**config.mk**
```make
export PLATFORM = asap7
export DESIGN_NAME = pipe_bank
export DESIGN_NICKNAME = d
export VERILOG_FILES = /design/src/rtl/pipe_bank.sv
export SDC_FILE = /design/constraint.sdc
export NUM_CORES = 1
export LEC_CHECK = 0
export BUFFER_PORTS_ARGS = -buffer_cell BUFx3_ASAP7_75t_R
export CORE_MARGIN = 1.2
export CORE_UTILIZATION = 45
export CORNER = BC
export DETAILED_ROUTE_END_ITERATION = 16
export HOLD_SLACK_MARGIN = 12.0
export PLACE_DENSITY = 0.67
export SYNTH_ARGS = -nofsm -noshare
export SYNTH_HDL_FRONTEND = slang
export SYNTH_SLANG_ARGS = --single-unit
```
**constraint.sdc**
```tcl
# times in ps, capacitances in fF
create_clock -name clk -period 610 [get_ports clk]
set_input_delay 30.5 -clock clk [delete_from_list [all_inputs] [get_ports clk]]
set_output_delay 30.5 -clock clk [all_outputs]
set_load 5 [all_outputs]
```
**src/rtl/pipe_bank.sv**
```systemverilog
// pipe_bank: multi-channel scrolling obstacle pipes with run/halt control,
// selectable scroll speed, pseudo-random gap respawn and saturating score.
module pipe_bank #(
    parameter int          NUM_PIPES     = 3,
    parameter int          X_W           = 11,
    parameter int          Y_W           = 10,
    parameter int          INIT_X        = 640,
    parameter int          SPACING       = 256,
    parameter int          BASE_STEP     = 2,
    parameter int          BIRD_X        = 200,
    parameter int          GAP_MIN       = 100,
    parameter int          GAP_SPAN_LOG2 = 8,
    parameter int          INIT_GAP      = 240,
    parameter logic [15:0] LFSR_SEED     = 16'hACE1
) (
    input  logic                     clk,
    input  logic                     initalize,
    input  logic                     tick,
    input  logic                     start,
    input  logic                     collide,
    input  logic [1:0]               speed_sel,
    output logic [NUM_PIPES*X_W-1:0] pipe_x_bus,
    output logic [NUM_PIPES*Y_W-1:0] pipe_y_bus,
    output logic                     running,
    output logic                     score_pulse,
    output logic [7:0]               score
);

    localparam logic [1:0] S_IDLE = 2'd0;
    localparam logic [1:0] S_RUN  = 2'd1;
    localparam logic [1:0] S_HALT = 2'd2;

    localparam int TOTAL = NUM_PIPES * SPACING;

    if (INIT_X + TOTAL >= (1 << X_W)) begin : g_chk_x
        $error("pipe_bank: INIT_X + NUM_PIPES*SPACING overflows X_W");
    end
    if (GAP_MIN + (1 << GAP_SPAN_LOG2) - 1 >= (1 << Y_W)) begin : g_chk_y
        $error("pipe_bank: gap range overflows Y_W");
    end
    if (NUM_PIPES < 1 || NUM_PIPES > 4) begin : g_chk_n
        $error("pipe_bank: NUM_PIPES must be 1..4");
    end

    logic [1:0]           r_state;
    logic [15:0]          r_lfsr;
    logic [X_W-1:0]       r_x [NUM_PIPES];
    logic [Y_W-1:0]       r_y [NUM_PIPES];
    logic [7:0]           r_score;
    logic                 r_pulse;
    logic                 r_running;

    logic [X_W-1:0]           w_step;
    logic [X_W-1:0]           w_x_nxt [NUM_PIPES];
    logic [Y_W-1:0]           w_y_nxt [NUM_PIPES];
    logic                     w_wrap  [NUM_PIPES];
    logic [GAP_SPAN_LOG2-1:0] w_rnd   [NUM_PIPES];
    logic [2:0]               w_cnt;
    logic [8:0]               w_sum;
    logic [7:0]               w_score_nxt;
    logic                     w_move;
    logic                     w_restart;
    logic                     w_fb;

    // Step size, per-pipe next position/gap and pass count for this tick
    always_comb begin
        w_step = X_W'(BASE_STEP * (int'(speed_sel) + 1));
        w_cnt  = 3'd0;
        for (int i = 0; i < NUM_PIPES; i++) begin
            w_wrap[i] = (r_x[i] < w_step);
            if (w_wrap[i]) begin
                w_x_nxt[i] = r_x[i] + X_W'(TOTAL) - w_step;
            end else begin
                w_x_nxt[i] = r_x[i] - w_step;
            end
            for (int b = 0; b < GAP_SPAN_LOG2; b++) begin
                w_rnd[i][b] = r_lfsr[(b + 16 - ((2 * i) % 16)) % 16];
            end
            w_y_nxt[i] = Y_W'(GAP_MIN) + Y_W'(w_rnd[i]);
            if (!w_wrap[i] && (r_x[i] >= X_W'(BIRD_X))
                && (w_x_nxt[i] < X_W'(BIRD_X))) begin
                w_cnt = w_cnt + 3'd1;
            end
        end
        w_sum = 9'(r_score) + 9'(w_cnt);
        w_score_nxt = w_sum[8] ? 8'hFF : w_sum[7:0];
    end

    assign w_move = (r_state == S_RUN) && tick && !collide;
    assign w_restart = start && (r_state != S_RUN);
    assign w_fb = r_lfsr[15] ^ r_lfsr[13] ^ r_lfsr[12] ^ r_lfsr[10];

    // Free-running gap randomiser, never reseeded on restart
    always_ff @(posedge clk or posedge initalize) begin
        if (initalize) begin
            r_lfsr <= LFSR_SEED;
        end else begin
            r_lfsr <= {r_lfsr[14:0], w_fb};
        end
    end

    // Run/halt control, pipe motion and scoring
    always_ff @(posedge clk or posedge initalize) begin
        if (initalize) begin
            r_state   <= S_IDLE;
            r_score   <= 8'd0;
            r_pulse   <= 1'b0;
            r_running <= 1'b0;
            for (int i = 0; i < NUM_PIPES; i++) begin
                r_x[i] <= X_W'(INIT_X + i * SPACING);
                r_y[i] <= Y_W'(INIT_GAP);
            end
        end else begin
            r_pulse <= 1'b0;
            if (w_restart) begin
                r_state   <= S_RUN;
                r_running <= 1'b1;
                r_score   <= 8'd0;
                for (int i = 0; i < NUM_PIPES; i++) begin
                    r_x[i] <= X_W'(INIT_X + i * SPACING);
                    r_y[i] <= Y_W'(INIT_GAP);
                end
            end else if ((r_state == S_RUN) && collide) begin
                r_state   <= S_HALT;
                r_running <= 1'b0;
            end else if (w_move) begin
                r_score <= w_score_nxt;
                r_pulse <= (w_cnt != 3'd0);
                for (int i = 0; i < NUM_PIPES; i++) begin
                    r_x[i] <= w_x_nxt[i];
                    if (w_wrap[i]) begin
                        r_y[i] <= w_y_nxt[i];
                    end
                end
            end
        end
    end

    for (genvar g = 0; g < NUM_PIPES; g++) begin : g_bus
        assign pipe_x_bus[g*X_W +: X_W] = r_x[g];
        assign pipe_y_bus[g*Y_W +: Y_W] = r_y[g];
    end

    assign running     = r_running;
    assign score_pulse = r_pulse;
    assign score       = r_score;

endmodule

```
==> results of run 1 <==
-- layer usage --
metal	GRT usage	vias to the layer above	share of wire
M1	-	1701	-
M2	0.175	2580	0.38
M3	0.147	279	0.49
M4	0.0200	57	0.094
M5	0.0287	0	0.039
M6	0	0	0
M7	0	-	0
-- per-stage QoR --
stage | setup slack (ps) | instance area (sq um) | hold WS [ps] | power (W)
finish | 227 | 78.6 | 16.6 | 0.000625
global route | 217 | 78.6 | 14.0 | 0.000648
CTS | 227 | 78.6 | 16.0 | 0.000628
detailed placement | 226 | 77.0 | 31.4 | 0.000513
global placement | 232 | 77.0 | 31.0 | 0.000510
floorplan | 235 | 70.0 | 26.1 | 0.000453
-- report_power, final --
part,switching (W),internal [W]
Clock,0.0000720,0.0000432
Sequential,0.0000401,0.000183
Combinational,0.000161,0.000126
-- cells in the mapped netlist (2+ instances only) --
master       instances  area, sq um
AND2x2              16         1.40
AND3x1              20         1.75
AND4x1               6        0.612
AND5x1               4        0.467
AND5x2               4         1.17
AO21x1              44         3.85
AO22x1               2        0.262
AOI21x1              4        0.467
BUFx2               23         1.68
BUFx6f               2        0.292
DFFASRHQNx1         84         31.8
FAx1                 2        0.408
INVx1               94         4.11
MAJx2                3        0.394
NAND2x1             17         1.49
NOR2x1               3        0.262
OA211x2             12         1.40
OA21x2              20         2.04
OAI21x1             23         2.68
OAI22x1              4        0.583
OR2x2                9        0.787
OR3x1               28         2.45
OR4x1                2        0.204
XNOR2x1              2        0.350
XNOR2x2             19         3.05
XOR2x2               4        0.642
-- placed cells by master, fill, tap and decap left out, drive strengths merged, types with 4 or more instances in the layout --
master,instances
AND2,16
AND3,20
AND4,7
AND5,8
AO21,45
AOI21,4
BUF,88
DFFASRHQN,84
INV,100
NAND2,18
OA21,20
OA211,12
OAI21,23
OAI22,4
OR2,9
OR3,28
TIEHI,84
TIELO,6
XNOR2,21
XOR2,4
-- cells by family after synthesis --
kind of cell,synth area share
buffers and inverters,0.0952
XOR/XNOR,0.0610
adder cells (fa/ha/maj),0.0121
other,0.00132
flip-flops,0.481
AO/OA/AOI/OAI,0.179
AND/OR/NAND/NOR,0.171
-- worst max-delay path, cell delays in order (launching register included) --
cell and delay, ps:
DFFASRHQNx1 44, INVx1 13, OR2x2 20, FAx1 16
XNOR2x2 29, XNOR2x1 17, OA211x2 27, OA21x2 22
XNOR2x1 21, OR2x2 22, FAx1 27, NAND2x1 15
OR3x1 33, OR3x1 32, NAND2x1 11, AND3x1 19
-- cell type report --
class / instances / area (sq um)
fill: 789 / 64.4
sequential: 84 / 31.8
multi-input combinational: 256 / 28.0
timing repair buffer: 77 / 6.69
inverter: 96 / 4.26
tie: 90 / 3.94
tap: 88 / 2.57
clock buffer: 11 / 1.06
clock inverter: 4 / 0.321
-- what timing repair did --
item	CTS	global route
resized for setup	0	0
setup endpoints to repair	0	0
endpoints found under the hold margin	2	0
hold buffers	3	0
-- state kept, by name (all words and copies together) (netlist names) --
name         flops
pipe_x_bus      30
pipe_y_bus      27
r_lfsr          16
score            8
r_state          2
score_pulse      1
-- worst paths after layout --
| check | start | to | slack [ps] | cells past startpoint |
|---|---|---|---|---|
| setup / recovery | pipe_x_bus[1] | score[6] | 227 | 15 |
| hold / removal | initalize | pipe_x_bus[27] | 17 | 2 |
| setup reg to reg | pipe_x_bus[1] | score[6] | 227 | 15 |
| hold reg to reg | r_lfsr[9] | r_lfsr[10] | 30 | 1 |
| max in group asynchronous | initalize | pipe_x_bus[7] | 454 | 3 |
| min in group clk | speed_sel[0] | pipe_x_bus[3] | 17 | 4 |
==> run_results.csv, run 1 <==
group,metric,value,unit
run_status,status,"completed",
floorplanning,rows,44,
clocking,cts_root_buf,"BUFx4",
clocking,cts_buffer_depth,2,
global_routing,grt_pass1_wl,2.09,mm
setup_path,worstSetupPathType,"reg -> reg",
yosys,synth_top_flop_cell,"DFFASRHQNx1",
yosys,synthesis.area,66.2,sq um
floorplanning,die_x,14.5,um
yosys,async_flop_share,1.00,
floorplanning,die_y,14.5,um
pwr,ir_drop,2620,uV
final_layout,area_delta_synth_final,18.8,%
sta,fin_skew,2.99,ps
clocking,clk_latency,48,ps
routing,drtPass1Iterations,3,
setup_path,arrival,417,ps
floorplanning,start_util,0.463,
setup_path,worstPathRequired,644,ps
floorplanning,io_pins,80,
routing,routed_wl,1.27,mm
placed_design,place.gp.congestion,0.548,
clocking,cts_buffers,9,
clocking,cts_tree,"built",
clocking,cts_setup_buffers,0,
routing,routedWlPerCell,1.80,um
final_layout,drive_gt1_frac,0.303,
sta,fin_crit_sh,0.628,
clocking,cts_sinks,84,
routing,drc,0,
sta,tns,0,ps
floorplanning,dieArea,211,sq um
routing,vias_per_cell,6.54,
pwr,p_leak,42.0,nW
sta,fin_crit,383,ps
hold_path,hold_class,"in -> async",
routing,vias,4617,
floorplanning,core,143,sq um
setup_path,crit_path_end_kind,"flop",
setup_path,critPathLaunchType,"flop",
global_routing,grtUsageTotal,0.0757,
routing,drtIter0Drc,136,
global_routing,grt_max_degree,54,
yosys,ys_types,39,
routing,m4WireLength,119,um
setup_path,cp_max_fo,4,
placed_design,place_hpwl,929,um
final_layout,instances_no_fill,706,
yosys,synth-seq-cells,84,
global_routing,grt_pass1_vias,4316,
final_layout,final_core_util,0.550,
routing,route.m3.wl,620,um
clocking,h-tree-depth,3,
final_layout,nNetsFinal,623,
job,max-cap-violations,0,
yosys,ys_seq_area_frac,0.481,
sta,finalSetupViolations,0,
sta,max-slew-margin-rel,0.382,
sta,hold_viol,0,
global_routing,grt_overflow,0,
routing,ant_nets,0,
clocking,clkTransAtPathRegs,19,ps
yosys,synth_cells,464,
placed_design,port_buffers,73,
pwr,power_density,7950,nW/um^2
sta,clock.fmax,2610,MHz
final_layout,diodes,0,
routing,m2_length,481,um
sta,drv_slew,0,
sta,rsz0062_at_grt,"no",
yosys,avgSynthCellArea,0.143,sq um
yosys,yosysWarnings,1,
sta,tightest_slew,198,ps
placed_design,dp_cells,688,
Power figures use the tool's default switching activity.
==> run 2: changes to the inputs <==
--- a/config.mk
+++ b/config.mk
@@ -11,7 +11,7 @@
 export CORNER = BC
 export DETAILED_ROUTE_END_ITERATION = 16
 export HOLD_SLACK_MARGIN = 12.0
-export PLACE_DENSITY = 0.67
+export PLACE_DENSITY = 0.7
 export SYNTH_ARGS = -nofsm -noshare
 export SYNTH_HDL_FRONTEND = slang
 export SYNTH_SLANG_ARGS = --single-unit
==> constraint.sdc (replaced) <==
# times in ps, capacitances in fF
create_clock -name clk -period 331 [get_ports clk]
set_input_delay 16.55 -clock clk [delete_from_list [all_inputs] [get_ports clk]]
set_output_delay 16.55 -clock clk [all_outputs]
set_load 5 [all_outputs]
==> run_results.csv, run 2 (same netlist as run 1, synthesis figures left out) <==
group,metric,value,unit
setup_path,critPathLaunchType,"flop",
final_layout,drive_gt1_frac,0.350,
global_routing,grt_util_m2,0.175,
clocking,clkTransAtPathRegs,21,ps
setup_path,cp_max_fo,4,
clocking,cts_sinks,84,
global_routing,grt_use_m4,0.0236,
final_layout,nNetsFinal,659,
floorplanning,die_y,14.5,um
routing,routed_wl,1.30,mm
hold_path,hold_class,"in -> async",
sta,max-slew-margin-rel,0.527,
pwr,internal_power,0.000696,W
final_layout,final_common_cell,"BUFx3",
routing,drtIter0Drc,116,
floorplanning,core,143,sq um
sta,fin_skew,3.98,ps
global_routing,grt_overflow,0,
setup_path,worstPathRequired,366,ps
global_routing,grt_util_m3,0.149,
floorplanning,start_util,0.463,
final_layout,area_delta_synth_final,24.2,%
setup_path,ff2ff_setup_slack,-14,ps
sta,hold_viol,0,
setup_path,reg2reg_from,"pipe_x_bus[1]",
final_layout,final_core_util,0.575,
routing,ant_nets,0,
clocking,cts_buffers,9,
global_routing,busiest_layer,"M2",
routing,vias_per_cell,6.35,
global_routing,grt_pass1_wl,2.11,mm
setup_path,arrival,380,ps
run_status,violations,"negative setup slack",
pwr,p_leak,45.9,nW
routing,drc,0,
floorplanning,io_pins,80,
clocking,h-tree-depth,3,
sta,fin_crit_sh,1.04,
clocking,cts_tree,"built",
sta,rsz0062_at_grt,"yes",
global_routing,grt_max_degree,34,
routing,routedWlPerCell,1.75,um
placed_design,place_hpwl,946,um
pwr,p_seq_frac,0.325,
global_routing,grt_pass1_vias,4470,
sta,clock.fmax,2900,MHz
placed_design,place.gp.congestion,0.543,
routing,vias,4720,
clocking,cts_root_buf,"BUFx4",
run_status,status,"complete, but fails checks",
job,max-cap-violations,0,
final_layout,diodes,0,
pwr,power.switching,0.000527,W
pwr,combPwrFrac,0.481,
sta,worst_slack,-13.8,ps
sta,tightest_slew,151,ps
floorplanning,dieArea,211,sq um
pwr,p_clk_frac,0.193,
sta,finalSetupViolations,7,
final_layout,largest_reg_flops,30,
clocking,cts_buffer_depth,2,
setup_path,reg2reg_depth,15,
routing,drtPass1Iterations,4,
pwr,power,0.00122,W
sta,tns,-39.1,ps
setup_path,crit_path_end_kind,"flop",
sta,fin_crit,345,ps
final_layout,fillCellCount,810,
final_layout,mostFrequentLayoutCells,"BUFx3, INVx1, DFFASRHQNx1, TIEHIx1, AO21x1",
setup_path,r2r-end,"score[6]",
sta,drv_slew,0,
pwr,power_density,14900,nW/um^2
setup_path,worstSetupPathType,"reg -> reg",
placed_design,port_buffers,73,
clocking,clk_latency,49,ps
setup_path,critPathLaunch,"pipe_x_bus[1]",
floorplanning,die_x,14.5,um
pwr,ir_drop,4660,uV
global_routing,grtUsageTotal,0.0771,
placed_design,pre_cts_slack,-17.8,ps
pwr,p_sw_frac,0.431,
floorplanning,rows,44,
==> run 2: cell count changes in the layout (fill, tap and decap cells not counted), sizes merged <==
cell,previous run,this run
INV,100,102
BUF,88,123
==> run 2: final cells by class <==
cell class                      instances  area [sq um]  share of cell area
Tap cell                               88          2.57              0.0312
Clock buffer                           10          1.09              0.0133
Tie cell                               90          3.94              0.0479
Clock inverter                          6         0.539             0.00656
Sequential cell                        84          31.8               0.387
Timing Repair Buffer                  113          9.78               0.119
Inverter                               96          4.30              0.0523
Multi-Input combinational cell        256          28.2               0.342
==> run 2: metrics by stage <==
| step | area, sq um | hold slack [ps] | std cells |
|---|---|---|---|
| floorplan | 70.1 | 12.2 | 552 |
| global route | 82.2 | 15.1 | 743 |
| global placement | 79.3 | 26.2 | 713 |
| finish | 82.2 | 14.2 | 743 |
| detailed placement | 79.3 | 26.8 | 713 |
| CTS | 82.1 | 14.1 | 742 |
==> run 2: layer usage <==
metal | wire length, um | share of wire
M5 | 48 | 0.037
M3 | 632 | 0.49
M6 | 0 | 0
M2 | 508 | 0.39
M4 | 108 | 0.083
M7 | 0 | 0
==> run 2: timing repair <==
action | 4_1_cts | 5_1_grt
hold buffers | 11 | 0
pin swaps | 8 | 4
hold endpoints to repair | 38 | 0
setup endpoints to repair | 8 | 8
setup buffers | 2 | 1
resized for setup | 1 | 2
==> run 2: power by group through the flow <==
stage | registers (W) | clock network [W] | logic, W
2_1_floorplan | 0.000405 | 0 | 0.000431
4_1_cts | 0.000398 | 0.000238 | 0.000589
3_5_place_dp | 0.000407 | 0 | 0.000578
5_1_grt | 0.000402 | 0.000251 | 0.000611
6_report | 0.000398 | 0.000236 | 0.000588
3_3_place_gp | 0.000405 | 0 | 0.000572
==> run 2: worst max-delay path: stages, from the launching register on <==
cell         delay [ps]
DFFASRHQNx1          47
INVx2                 7
OR2x2                18
FAx1                 16
XNOR2x2              29
XNOR2x1              16
OA211x2              26
OA21x2               20
XNOR2x1              18
OR2x2                19
FAx1                 21
NAND2x1              11
OR3x1                23
OR3x2                29
NAND2x1               9
AND3x1               19
==> run 2: worst max path at each step <==
stage               slack, ps  cells after the start       end
finish                    -14                     15  score[6]
global route              -21                     15  score[6]
CTS                       -16                     15  score[6]
detailed placement        -18                     15  score[0]
global placement          -14                     15  score[0]
floorplan                 -33                     15  score[6]
==> run 3: changes to the inputs <==
--- a/config.mk
+++ b/config.mk
@@ -6,12 +6,14 @@
 export NUM_CORES = 1
 export LEC_CHECK = 0
 export BUFFER_PORTS_ARGS = -buffer_cell BUFx3_ASAP7_75t_R
+export CELL_PAD_IN_SITES_DETAIL_PLACEMENT = 2
+export CELL_PAD_IN_SITES_GLOBAL_PLACEMENT = 2
 export CORE_MARGIN = 1.2
-export CORE_UTILIZATION = 45
+export CORE_UTILIZATION = 35
 export CORNER = BC
 export DETAILED_ROUTE_END_ITERATION = 16
 export HOLD_SLACK_MARGIN = 12.0
-export PLACE_DENSITY = 0.7
+export PLACE_DENSITY_LB_ADDON = 0.1
 export SYNTH_ARGS = -nofsm -noshare
 export SYNTH_HDL_FRONTEND = slang
 export SYNTH_SLANG_ARGS = --single-unit
==> run_results.csv, run 3 (same netlist as run 1, synthesis figures left out) <==
group,metric,value,unit
final_layout,drive_gt1_frac,0.350,
routing,drc,0,
setup_path,crit_path_end_kind,"flop",
clocking,h-tree-depth,3,
sta,rsz0062_at_grt,"yes",
sta,fin_skew,4.11,ps
placed_design,place.gp.congestion,0.529,
pwr,power_density,15100,nW/um^2
setup_path,cp_slowest_stage_delay,48,ps
setup_path,worstPathRequired,367,ps
routing,routedWlPerCell,2.03,um
sta,finalSetupViolations,8,
final_layout,final_core_util,0.450,
routing,drtIter0Drc,63,
setup_path,path_cells,"INVx2 > OR2x2 > FAx1 > XNOR2x2 > XNOR2x1 > OA211x2 > OA21x2 > XNOR2x1 > OR2x2 > FAx1 > NAND2x1 > OR3x1 > OR3x1 > NAND2x1 > AND3x1",
routing,drtPass1Iterations,4,
pwr,p_leak,46.4,nW
final_layout,multi_input_area,28.1,sq um
clocking,cts_sinks,84,
run_status,status,"complete, but fails checks",
sta,hold_viol,0,
clocking,clkTransAtPathRegs,20,ps
setup_path,worstSetupPathType,"reg -> reg",
job,max-cap-violations,0,
final_layout,ff_latch_area,31.8,sq um
final_layout,nNetsFinal,661,
global_routing,grt_pass1_wl,2.49,mm
final_layout,final_common_cell,"BUFx3",
final_layout,area_delta_synth_final,25.4,%
placed_design,place_hpwl,1.14,mm
global_routing,grt_overflow,0,
routing,routed_wl,1.54,mm
final_layout,largest_reg_flops,30,
clocking,cts_buffers,9,
routing,ant_nets,0,
sta,drv_slew,0,
global_routing,grt_max_degree,38,
floorplanning,core,184,sq um
clocking,cts_tree,"built",
sta,max-slew-margin-rel,0.509,
final_layout,mostFrequentLayoutCells,"BUFx3, INVx1, DFFASRHQNx1, TIEHIx1, AO21x1",
placed_design,port_buffers,73,
sta,worst_slack,-22.8,ps
sta,hold-worst-slack,11.3,ps
final_layout,diodes,0,
final_layout,fillCellCount,1210,
floorplanning,die_y,16.2,um
floorplanning,io_pins,80,
global_routing,grtUsageTotal,0.0735,
floorplanning,dieArea,261,sq um
setup_path,critPathLaunchType,"flop",
floorplanning,start_util,0.359,
sta,clock.fmax,2830,MHz
clocking,cts_root_buf,"BUFx4",
pwr,ir_drop,3810,uV
routing,vias,4777,
sta,fin_crit_sh,1.07,
floorplanning,die_x,16.2,um
routing,vias_per_cell,6.31,
hold_path,hold_class,"in -> async",
floorplanning,rows,50,
sta,fin_crit,354,ps
clocking,cts_buffer_depth,2,
setup_path,cp_max_fo,4,
setup_path,arrival,389,ps
placed_design,pre_cts_slack,-23.1,ps
setup_path,cpMaxStageDelayCell,"DFFASRHQNx1",
sta,tightest_slew,157,ps
clocking,clk_latency,50,ps
run_status,violations,"negative setup slack",
global_routing,grt_pass1_vias,4875,
[run 3: cell types whose count changed in the layout (fill, tap and decap cells not counted), sizes merged]
cell / before / now
BUF: 123 / 126
INV: 102 / 101
[run 3: final cells by class]
type / count / share of cell area
multi-input combinational: 256 / 0.339
clock buffer: 11 / 0.0160
sequential: 84 / 0.384
timing repair buffer: 115 / 0.121
inverter: 96 / 0.0518
tie: 90 / 0.0474
tap: 100 / 0.0351
clock inverter: 5 / 0.00597
[run 3: power breakdown]
part           switching (W)  leakage [nW]  total [W]  internal [W]
Combinational       0.000332          35.9   0.000604      0.000272
Clock               0.000149          1.46   0.000260      0.000111
Sequential         0.0000568          9.10   0.000393      0.000337
Total               0.000537          46.4    0.00126      0.000719
[run 3: what timing repair did]
item                                    in CTS  in global routing
hold buffers                                10                  0
hold endpoints to repair                    30                  0
setup buffers                                3                  1
gates resized for setup                      2                  0
endpoints found under the setup margin       8                  8
pin swaps                                    8                  6
[run 3: worst paths after layout]
| kind | startpoint | end | slack [ps] | cells past startpoint |
|---|---|---|---|---|
| max | pipe_x_bus[1] | score[6] | -23 | 15 |
| min | initalize | pipe_x_bus[26] | 11 | 4 |
| max reg2reg | pipe_x_bus[1] | score[6] | -23 | 15 |
| min reg2reg | r_lfsr[9] | r_lfsr[10] | 31 | 1 |
| max in group asynchronous | initalize | r_lfsr[11] | 213 | 5 |
| min in group clk | speed_sel[1] | pipe_x_bus[2] | 18 | 5 |
[run 3: per-layer routing]
layer / vias to the layer above / routed length (um) / GRT usage
M1: 1778 / - / -
M2: 2772 / 650 / 0.166
M3: 177 / 753 / 0.151
M4: 50 / 90 / 0.0216
M5: 0 / 43 / 0.0197
M6: 0 / 0 / 0
M7: - / 0 / 0
[run 3: metrics by stage]
stage / area, sq um / std cells / setup TNS [ps] / total power [W]
after floorplan: 70.1 / 552 / -86.1 / 0.000836
after global placement: 79.9 / 727 / -28.5 / 0.000989
after detailed placement: 79.9 / 727 / -65.5 / 0.000998
after CTS: 82.9 / 756 / -105 / 0.00127
after global routing: 83.0 / 757 / -160 / 0.00131
final: 83.0 / 757 / -77.6 / 0.00126
[run 3: critical path, delay by kind of cell (launching register included)]
kind,cells,cell delay (ps)
simple gates,7,135
flops,1,48
buf+inv,1,7
compound gates,2,47
fa+ha+maj,2,38
xor+xnor,3,62
